File: config.mk
export PLATFORM = ihp-sg13g2
export DESIGN_NAME = mux_n_to_1_scan
export DESIGN_NICKNAME = d
export VERILOG_FILES = /design/src/rtl/mux_n_to_1_scan.sv
export SDC_FILE = /design/constraint.sdc
export NUM_CORES = 1
export LEC_CHECK = 0
export ABC_AREA = 1
export BUFFER_PORTS_ARGS = -buffer_cell sg13g2_buf_2
export CORE_MARGIN = 22
export CORE_UTILIZATION = 56
export CTS_CLUSTER_SIZE = 5
export DETAILED_ROUTE_END_ITERATION = 7
export GPL_TIMING_DRIVEN = 0
export HOLD_SLACK_MARGIN = 0.08
export PLACE_DENSITY = 0.93
export SLEW_MARGIN = 15
export SYNTH_ARGS = -nofsm -noshare
export SYNTH_HDL_FRONTEND = slang
export SYNTH_SLANG_ARGS = --single-unit
File: constraint.sdc
create_clock -name clk -period 1.5 [get_ports clk]
set_input_delay 0 -clock clk [delete_from_list [all_inputs] [get_ports clk]]
set_output_delay 0 -clock clk [all_outputs]
set_load 0.01 [all_outputs]
File: src/rtl/mux_n_to_1_scan.sv
// Registered N:1 channel selector with direct select or a free-running scan pointer.
// Latency: 1 cycle from data_in/sel to f, ch_out, valid_out; wrap is registered alongside.
// Backpressure: none; en=0 freezes every register and forces wrap low.
//
// Ports:
//   clk, rst   rising-edge clock, asynchronous active-high reset
//   data_in    CHANNELS packed words, channel k at [k*WIDTH +: WIDTH]
//   sel        direct-mode select / scan-mode load value
//   mode       0 = direct, 1 = scan
//   en         clock enable for all state
//   load       scan mode only: jump the pointer to sel
//   f          registered selected word
//   ch_out     channel index f came from
//   valid_out  f came from a legal channel
//   wrap       one-cycle pulse when the scan pointer wraps to 0
module mux_n_to_1_scan #(
    parameter int WIDTH    = 8,
    parameter int CHANNELS = 4,
    parameter int SEL_W    = 2,
    parameter int HOLD     = 3
) (
    input  logic                      clk,
    input  logic                      rst,
    input  logic [CHANNELS*WIDTH-1:0] data_in,
    input  logic [SEL_W-1:0]          sel,
    input  logic                      mode,
    input  logic                      en,
    input  logic                      load,
    output logic [WIDTH-1:0]          f,
    output logic [SEL_W-1:0]          ch_out,
    output logic                      valid_out,
    output logic                      wrap
);

    // Dwell counter needs at least one bit even when HOLD=1.
    localparam int DW_W = (HOLD > 1) ? $clog2(HOLD) : 1;
    localparam logic [DW_W-1:0]  DWELL_LAST = DW_W'(HOLD - 1);
    localparam logic [SEL_W-1:0] CH_LAST    = SEL_W'(CHANNELS - 1);

    logic [SEL_W-1:0] ptr;
    logic [DW_W-1:0]  dwell;
    logic             mode_q;

    logic [WIDTH-1:0] sel_dat;
    logic [WIDTH-1:0] ptr_dat;
    logic             sel_legal;

    // Explicit compare-and-pick so indices >= CHANNELS yield zero
    // rather than reading past the packed vector.
    function automatic logic [WIDTH-1:0] pick(input logic [CHANNELS*WIDTH-1:0] d,
                                              input logic [SEL_W-1:0]          idx);
        logic [WIDTH-1:0] r;
        r = '0;
        for (int k = 0; k < CHANNELS; k++) begin
            if (idx == SEL_W'(k)) begin
                r = d[k*WIDTH +: WIDTH];
            end
        end
        return r;
    endfunction

    function automatic logic is_legal(input logic [SEL_W-1:0] idx);
        logic r;
        r = 1'b0;
        for (int k = 0; k < CHANNELS; k++) begin
            if (idx == SEL_W'(k)) begin
                r = 1'b1;
            end
        end
        return r;
    endfunction

    always_comb begin
        sel_dat   = pick(data_in, sel);
        ptr_dat   = pick(data_in, ptr);
        sel_legal = is_legal(sel);
    end

    always_ff @(posedge clk or posedge rst) begin
        if (rst) begin
            f         <= '0;
            ch_out    <= '0;
            valid_out <= 1'b0;
            wrap      <= 1'b0;
            ptr       <= '0;
            dwell     <= '0;
            mode_q    <= 1'b0;
        end else if (en) begin
            mode_q <= mode;
            if (!mode) begin
                // Direct mode; also covers the scan->direct exit edge.
                f         <= sel_legal ? sel_dat : '0;
                ch_out    <= sel;
                valid_out <= sel_legal;
                wrap      <= 1'b0;
                ptr       <= '0;
                dwell     <= '0;
            end else begin
                // Output always reflects the pointer value before this edge.
                f         <= ptr_dat;
                ch_out    <= ptr;
                valid_out <= 1'b1;
                if (!mode_q) begin
                    // Mode entry restarts the scan from channel 0.
                    ptr   <= '0;
                    dwell <= '0;
                    wrap  <= 1'b0;
                end else if (load) begin
                    ptr   <= sel_legal ? sel : '0;
                    dwell <= '0;
                    wrap  <= 1'b0;
                end else if (dwell == DWELL_LAST) begin
                    dwell <= '0;
                    if (ptr == CH_LAST) begin
                        ptr  <= '0;
                        wrap <= 1'b1;
                    end else begin
                        ptr  <= ptr + SEL_W'(1);
                        wrap <= 1'b0;
                    end
                end else begin
                    dwell <= dwell + DW_W'(1);
                    wrap  <= 1'b0;
                end
            end
        end else begin
            wrap <= 1'b0;
        end
    end

endmodule

==> results of run 1 <==
[final cells by class]
cell class              instances  area, sq um
flip-flops and latches         17        832.8
clock inverters                 3        16.33
multi-input cells             161         1343
inverters                      22        137.9
repair buffers                 61        577.0
plain buffers                   7        119.8
clock buffers                   5        45.36
fillers                       220         1154
[power groups by stage]
stage	combinational (mW)	clock [mW]	sequential, mW
floorplan	0.161	0	0.690
global placement	0.275	0	0.683
detailed placement	0.287	0	0.685
CTS	0.295	0.177	0.677
global route	0.329	0.192	0.679
finish	0.297	0.177	0.677
[flip-flops by register name (all words and copies together), names as in the netlist]
register,count
f,8
wrap,1
mode_q,1
dwell,2
ch_out,2
valid_out,1
ptr,2
[cells by family after synthesis]
kind of cell | share of synthesized area
and+or+nand+nor | 0.4369
AOI/OAI and AO/OA | 0.1142
DFF | 0.3428
buffers and inverters | 0.1061
[timing repair]
action | CTS | global route
hold buffers | 5 | 0
endpoints found under the hold margin | 8 | 0
setup buffers | 0 | 0
resized for setup | 0 | 1
endpoints found under the setup margin | 0 | 1
[layout by cell type, fill, tap and decap left out]
cell type / count
a21oi_1: 13
a22oi_1: 8
buf_1: 8
buf_2: 56
buf_8: 4
dfrbpq_1: 17
dlygate4sd3_1: 5
inv_1: 21
inv_2: 3
inv_8: 1
nand2_1: 58
nand2_2: 3
nand2b_1: 1
nand3_1: 29
nand4_1: 2
nor2_1: 24
nor2_2: 3
nor2b_1: 11
nor4_1: 1
o21ai_1: 8
[layer usage]
metal | part of all wire | up-vias | track usage
Metal5 | 0.00032 | - | 0
Metal4 | 0.024 | 2 | 0
Metal3 | 0.43 | 49 | 0.1117
Metal2 | 0.54 | 700 | 0.1980
Metal1 | - | 823 | -
[path summary, 6_finish.rpt]
check,startpoint,end,slack [ps]
max in group asynchronous,rst,f[5],510
max reg2reg,ptr[1],wrap,120
min reg2reg,valid_out,valid_out,290
min,sel[0],ch_out[0],90
max,ptr[1],wrap,120
min in group asynchronous,rst,f[7],440
[stage by stage]
step / setup WS [ps] / hold WS, ps / area [sq um]
after floorplan: 719.2 / 60.71 / 2429
after global placement: 575.9 / 180.2 / 2874
after detailed placement: 340.4 / 177.2 / 2925
after CTS: 64.57 / 82.64 / 3068
after global routing: 30.55 / 92.29 / 3072
final: 119.6 / 86.26 / 3072
[critical path: stages, from the launching register on]
cell and delay [ps]:
dfrbpq_1 220, buf_8 90, buf_1 230, nand2_2 150, nor4_1 170, dlygate4sd3_1 410
==> flow_metrics.tcl, run 1 <==
set metrics [dict create \
    ir_drop_v 0.002496 \
    power_switching_share 0.2496 \
    place.gp.congestion 0.5492 \
    grt_pass1_wl_microns 10050 \
    worstPathArrival_ps 1440 \
    holdPathStages 3 \
    cp-end-kind "flip-flop" \
    yosys_warnings 1 \
    grt_max_degree 9 \
    dp_hpwl_microns 5078 \
    total_power_mw 1.151 \
    utilization 0.7269 \
    drt_iter0_markers 127 \
    dp_cells 263 \
    core.rowCount 17 \
    diodes 0 \
    required_ps 1560 \
    clkPwrFrac 0.154 \
    cts_max_path_buffers 2 \
    io_pins 51 \
    yosysSeqAreaShare 0.3428 \
    fin_cells 276 \
    hold_class "in -> reg" \
    period_share 0.9202 \
    finalCriticalPeriod_ps 1380 \
    nNetsFinal 314 \
    routed_wl_microns 6222 \
    dr.pass1.iters 4 \
    yosysMostFrequentCell "nand2_1" \
    die-height_microns 109.9 \
    synth_cells 207 \
    metal3_length_microns 2690 \
    grt_pass1_vias 1564 \
    crit_type "reg -> reg" \
    clock.fmax_mhz 724.4 \
    powerDensity_nw_per_um2 374.7 \
    switchingPower_mw 0.2873 \
    outcome "complete, no violations" \
    synth_common_cells "nand2_1 (59), nand3_1 (29), nor2_1 (24)" \
    clk_latency_ps 190 \
    wl_metal4_microns 149 \
    die_w_microns 109.9 \
    clk_pin_slew_ps 60 \
    tightestPinTransition_ps 282.0 \
    tritoncts "done" \
    r2r_cells 5 \
    fin_setup_tns_ps 0 \
    dieArea_sq_um 12070 \
    setup_violations 0 \
    syn_nets 246 \
    cts-htree-levels 2 \
    core_area_sq_um 4226 \
    num_vias 1574 \
    p_leak_nw 89.96 \
    port_buffers 49 \
    wire_per_inst_microns 22.54 \
    finalMaxSlewViolations 0 \
    cts-root-buf "buf_2" \
    synth_area_per_cell_sq_um 11.74 \
    intPower_mw 0.8636 \
    critPathLaunchType "flip-flop" \
    syn-cell-area_sq_um 2429 \
    slew_headroom 0.8875 \
    vias_per_cell 5.703 \
    antenna_found_initial 0 \
    postSynth.topFlopCell "dfrbpq_1" \
    power_frac_seq 0.588 \
    synth_top_area_frac 0.3428 \
    synth_seq_cells 17 \
    taps 0 \
    cp_max_fo 8 \
    track_usage 0.07458 \
    clkSinkCount 17 \
    antenna_left 0 \
    p_comb_frac 0.258 \
    yosys-top-cells-area "dfrbpq_1 (34%), nand2_1 (18%), nand3_1 (11%)" \
    wl_metal2_microns 3378 \
    hold_violations 0 \
    grt_setup_unrepaired "no" \
    synth_top_area_cell "dfrbpq_1" \
    initial_utilization 0.5749 \
    drv_fanout 0 \
    drc 0 \
    cts_buffers 5 \
    ys_types 19 \
    cap_violations 0 \
    syn_to_final_growth_pct 26.44 \
    drive_above_1_share 0.2536 \
    grt_overflow 0 \
    clock_skew_ps 10.55 \
]
No activity file was read; power rests on OpenSTA's default activity.
==> run 2: changes to the inputs <==
--- a/config.mk
+++ b/config.mk
@@ -6,14 +6,14 @@
 export NUM_CORES = 1
 export LEC_CHECK = 0
 export ABC_AREA = 1
-export BUFFER_PORTS_ARGS = -buffer_cell sg13g2_buf_2
 export CORE_MARGIN = 22
-export CORE_UTILIZATION = 56
+export CORE_UTILIZATION = 61
 export CTS_CLUSTER_SIZE = 5
 export DETAILED_ROUTE_END_ITERATION = 7
+export DONT_BUFFER_PORTS = 1
 export GPL_TIMING_DRIVEN = 0
 export HOLD_SLACK_MARGIN = 0.08
-export PLACE_DENSITY = 0.93
+export PLACE_DENSITY = 0.85
 export SLEW_MARGIN = 15
 export SYNTH_ARGS = -nofsm -noshare
 export SYNTH_HDL_FRONTEND = slang
==> run 2 against run 1 <==
  * Via count shrank 1.6%
  * Die area fell by 5.0%
  * First-iteration DRC count is 30% higher
  * Global-route usage up 1.3 points
  * Non-clock buffer count down 30
  * Sequential cell count unchanged
  * Maximum frequency up 3.8%
  * Register-to-register slack better by 60 ps
  * Sequential share of layout area increased by 1.2 points
==> flow_metrics.tcl, run 2 (same netlist as run 1, synthesis figures left out) <==
set metrics [dict create \
    pre_cts_slack_ps 332.6 \
    grt_overflow 0 \
    tightestPinTransition_ps 235.7 \
    post-cts-setup-buffers 0 \
    io_pins 51 \
    finalMaxSlewViolations 0 \
    hold_violations 0 \
    utilization 0.7729 \
    grt_pass1_wl_microns 10520 \
    layout.cell_area.non_filler_sq_um 2939 \
    use_metal4 0.01767 \
    taps 0 \
    setup_violations 0 \
    worst_path_max_delay_cell "dlygate4sd3_1" \
    cap_violations 0 \
    cts_max_path_buffers 2 \
    cp-end-kind "flip-flop" \
    routed_wl_microns 6721 \
    die_w_microns 107.1 \
    worst-path-buf-inv 4 \
    antenna_left 0 \
    diodes 0 \
    cp_slowest_stage_delay_ps 410 \
    layout_commonest_cell "nand2_1" \
    drc 0 \
    grt.busiest_layer "Metal2" \
    drive_above_1_share 0.08943 \
    clk_pin_slew_ps 60 \
    required_ps 1570 \
    num_vias 1549 \
    initial_utilization 0.6388 \
    grtUsagemetal3 0.1155 \
    ir_drop_v 0.004606 \
    track_usage 0.08802 \
    wire_per_inst_microns 27.32 \
    path_cells "dlygate4sd3_1 > buf_8 > nand2_1 > inv_1 > a22oi_1 > dlygate4sd3_1 > nand2_1 > nand3_1 > nand2_1" \
    largest_register "f" \
    setup_slack_ps 170.3 \
    grt_pass1_vias 1532 \
    r2r_cells 5 \
    drv_fanout 0 \
    syn_to_final_growth_pct 20.99 \
    hold_class "in -> reg" \
    clk_latency_ps 190 \
    grt_max_degree 9 \
    antenna_found_initial 0 \
    cts-root-buf "buf_2" \
    path_depth 9 \
    critPathLaunchType "input pin" \
    dr.pass1.iters 4 \
    crit_type "in -> reg" \
    clkSinkCount 17 \
    grt_use_metal2 0.2385 \
    holdPathStages 6 \
    core_area_sq_um 3803 \
    nNetsFinal 284 \
    fill_cells 182 \
    die-height_microns 107.1 \
    layout.cells.most_common_list "nand2_1 (58), nand3_1 (29), nor2_1 (24), dlygate4sd3_1 (24), inv_1 (21)" \
    cts_buffers 5 \
    drt_iter0_markers 165 \
    cp_max_fo 8 \
    core.rowCount 16 \
    vias_per_cell 6.297 \
    cts-htree-levels 2 \
    grt_setup_unrepaired "no" \
    cp_common_cell "nand2_1" \
    largest_reg_flops 8 \
    finalCriticalPeriod_ps 1330 \
    p_leak_nw 72.86 \
    powerDensity_nw_per_um2 384.1 \
    place_area_sq_um 2480 \
    fin_setup_tns_ps 0 \
    slew_headroom 0.9060 \
    period_share 0.8865 \
    clock.fmax_mhz 752.0 \
    clock_skew_ps 10.72 \
    tritoncts "done" \
    dp_hpwl_microns 5022 \
    path_delay_family "buffers and inverters" \
    dieArea_sq_um 11470 \
    outcome "complete, no violations" \
    place.gp.congestion 0.5125 \
    worstPathArrival_ps 1400 \
    port_buffers 0 \
]
[run 2: where the power goes]
group / switching (mW) / total, mW / internal [mW]
combinational: 0.144 / 0.264 / 0.120
sequential: 0.0294 / 0.690 / 0.660
clock: 0.103 / 0.176 / 0.0722
[run 2: worst reg2reg max path: cells and delay by family (launching register included)]
family / cells / stage delay, ps
flops: 1 / 230
buf+inv: 3 / 660
simple gates: 2 / 300
[run 2: through the flow]
stage / power [mW] / hold slack [ps] / instances
5_1_grt: 1.176 / 105.2 / 246
4_1_cts: 1.124 / 85.91 / 246
6_report: 1.129 / 102.5 / 246
3_5_place_dp: 0.9119 / 83.23 / 214
3_3_place_gp: 0.8943 / 80.64 / 207
2_1_floorplan: 0.8512 / 60.71 / 207
[run 2: final cells by class]
class	instances	area [sq um]	share of cell area
multi-input cells	161	1343	0.4568
plain buffers	7	119.8	0.04074
clock inverters	3	16.33	0.005556
clock buffers	5	45.36	0.01543
flip-flops and latches	17	832.8	0.2833
inverters	22	137.9	0.04691
repair buffers	31	444.5	0.1512
[run 2: metal layers]
metal,part of all wire,wire length [microns]
Metal3,0.38,2574
Metal2,0.51,3461
Metal5,0,0
Metal4,0.10,685
[run 2: worst paths after layout]
path / start / slack (ps) / to
max in group asynchronous: rst / 580 / wrap
worst max-delay path: sel[1] / 170 / f[5]
min in group asynchronous: rst / 360 / valid_out
worst min-delay path: data_in[1] / 100 / f[1]
worst min register to register: mode_q / 320 / mode_q
worst max register to register: ptr[1] / 180 / wrap
[run 2: what timing repair did]
item                       CTS  global route
hold endpoints to repair    17             0
setup endpoints to repair    0             1
hold buffers                24             0
resized for setup            0             2
==> run 3: changes to the inputs <==
==> constraint.sdc (replaced) <==
create_clock -name clk -period 1.7 [get_ports clk]
set_input_delay 0 -clock clk [delete_from_list [all_inputs] [get_ports clk]]
set_output_delay 0 -clock clk [all_outputs]
set_load 0.01 [all_outputs]
==> run 3 against run 2 <==
  * Setup slack got worse by 83 ps
  * Combinational power fell by 10%
  * Non-clock buffer count rose by 1
  * Register-to-register slack got worse by 50 ps
  * Core utilization rose by 0.19 points
  * Die area did not move
  * Critical endpoint is now f[4]
  * Largest power group unchanged
==> flow_metrics.tcl, run 3 (same netlist as run 1, synthesis figures left out) <==
set metrics [dict create \
    crit_type "in -> reg" \
    grt_pass1_wl_microns 10590 \
    dieArea_sq_um 11470 \
    clk_latency_ps 190 \
    nNetsFinal 285 \
    routed_wl_microns 6887 \
    initial_utilization 0.6388 \
    fin_setup_tns_ps 0 \
    antenna_left 0 \
    io_pins 51 \
    drt_iter0_markers 141 \
    clkSinkCount 17 \
    hold_end "f[1]" \
    die_w_microns 107.1 \
    cts-root-buf "buf_2" \
    vias_per_cell 6.352 \
    drv_fanout 0 \
    taps 0 \
    diodes 0 \
    hold_violations 0 \
    layout.cells.most_common_list "nand2_1 (58), nand3_1 (29), nor2_1 (24), dlygate4sd3_1 (24), inv_1 (20)" \
    grt_overflow 0 \
    rr_startpoint "ptr[1]" \
    holdPathStages 6 \
    required_ps 1770 \
    cp_max_fo 8 \
    r2r_end "f[0]" \
    syn_to_final_growth_pct 21.28 \
    ir_drop_v 0.001928 \
    powerDensity_nw_per_um2 339.8 \
    wire_per_inst_microns 27.88 \
    cts_buffers 5 \
    die-height_microns 107.1 \
    period_share 0.9487 \
    outcome "complete, no violations" \
    fin_cells 247 \
    grt_setup_unrepaired "no" \
    tritoncts "done" \
    largest_reg_flops 8 \
    r2r_cells 10 \
    cp_slowest_stage_delay_ps 400 \
    finalCriticalPeriod_ps 1613 \
    drc 0 \
    cts-htree-levels 2 \
    worst_path_max_delay_cell "dlygate4sd3_1" \
    dp_cells 214 \
    p_leak_nw 71.76 \
    tightestPinTransition_ps 262.7 \
    core.rowCount 16 \
    slew_headroom 0.8952 \
    place.gp.congestion 0.5125 \
    core_area_sq_um 3803 \
    critPathLaunchType "input pin" \
    clock_skew_ps 11.36 \
    track_usage 0.08887 \
    layout_commonest_cell "nand2_1" \
    dr.pass1.iters 4 \
    path_cells "dlygate4sd3_1 > buf_8 > nand2_1 > inv_2 > a22oi_1 > dlygate4sd3_1 > nand2_1 > nand3_1 > dlygate4sd3_1 > nand2_1" \
    largest_register "f" \
    dp_hpwl_microns 5022 \
    worst-path-buf-inv 5 \
    total_power_mw 1.001 \
    finalMaxSlewViolations 0 \
    setup_violations 0 \
    cts_max_path_buffers 2 \
    num_vias 1569 \
    hold_start "data_in[1]" \
    cp-end-kind "flip-flop" \
    clk_pin_slew_ps 60 \
    drive_above_1_share 0.08907 \
    path_delay_family "buffers and inverters" \
    grt_pass1_vias 1541 \
    hold_class "in -> reg" \
    clock.fmax_mhz 620.0 \
    port_buffers 0 \
    reg2reg_setup_slack_ps 130 \
    worstPathArrival_ps 1680 \
    cap_violations 0 \
    antenna_found_initial 0 \
    grt_max_degree 9 \
]
run 3: changes by cell type in the layout (fill, tap and decap cells not counted):
cell and delta:
inv_2 +1, buf_2 -1, buf_1 +2, inv_1 -1
run 3: worst max path at each step:
stage,from,end,cells past startpoint
finish,sel[1],f[4],10
global placement,ptr[0],f[5],8
floorplan,ptr[1],f[0],8
detailed placement,ptr[1],f[2],8
CTS,sel[1],f[4],10
global route,sel[1],f[4],10
run 3: layer usage:
metal	track usage	vias up	routed length, microns
Metal1	-	767	-
Metal2	0.2390	705	3459
Metal5	0	-	29
Metal4	0.02120	3	698
Metal3	0.1155	94	2700
run 3: where the power goes:
| group | internal [mW] | switching [mW] |
|---|---|---|
| Clock | 0.0637 | 0.0921 |
| Sequential | 0.582 | 0.0261 |
| Combinational | 0.108 | 0.129 |
run 3: worst register-to-register path: cells and delay by family (launching register included):
| kind | cells | stage delay, ps |
|---|---|---|
| buffers and inverters | 4 | 800 |
| flip-flops | 1 | 230 |
| AND/OR/NAND/NOR | 6 | 420 |
run 3: through the flow:
stage / hold slack [ps] / area, sq um / utilization / worst slack, ps
2_1_floorplan: 60.71 / 2429 / - / 919.2
3_3_place_gp: 80.64 / 2429 / 0.6388 / 789.9
3_5_place_dp: 83.23 / 2480 / 0.6522 / 532.6
4_1_cts: 85.91 / 2934 / 0.7715 / 94.56
5_1_grt: 110.9 / 2947 / 0.7748 / 14.95
6_report: 100.5 / 2947 / 0.7748 / 87.19
run 3: layout make-up:
cell class / count / area (sq um)
clock inverters: 3 / 16.33
multi-input cells: 161 / 1343
fillers: 183 / 856.4
repair buffers: 32 / 450.0
clock buffers: 5 / 45.36
plain buffers: 7 / 119.8
inverters: 22 / 139.7
flip-flops and latches: 17 / 832.8
run 3: timing repair:
| item | 4_1_cts | 5_1_grt |
|---|---|---|
| resized for setup | 0 | 2 |
| setup buffers | 0 | 1 |
| setup endpoints to repair | 0 | 1 |
| endpoints found under the hold margin | 17 | 0 |
| hold buffers | 24 | 0 |
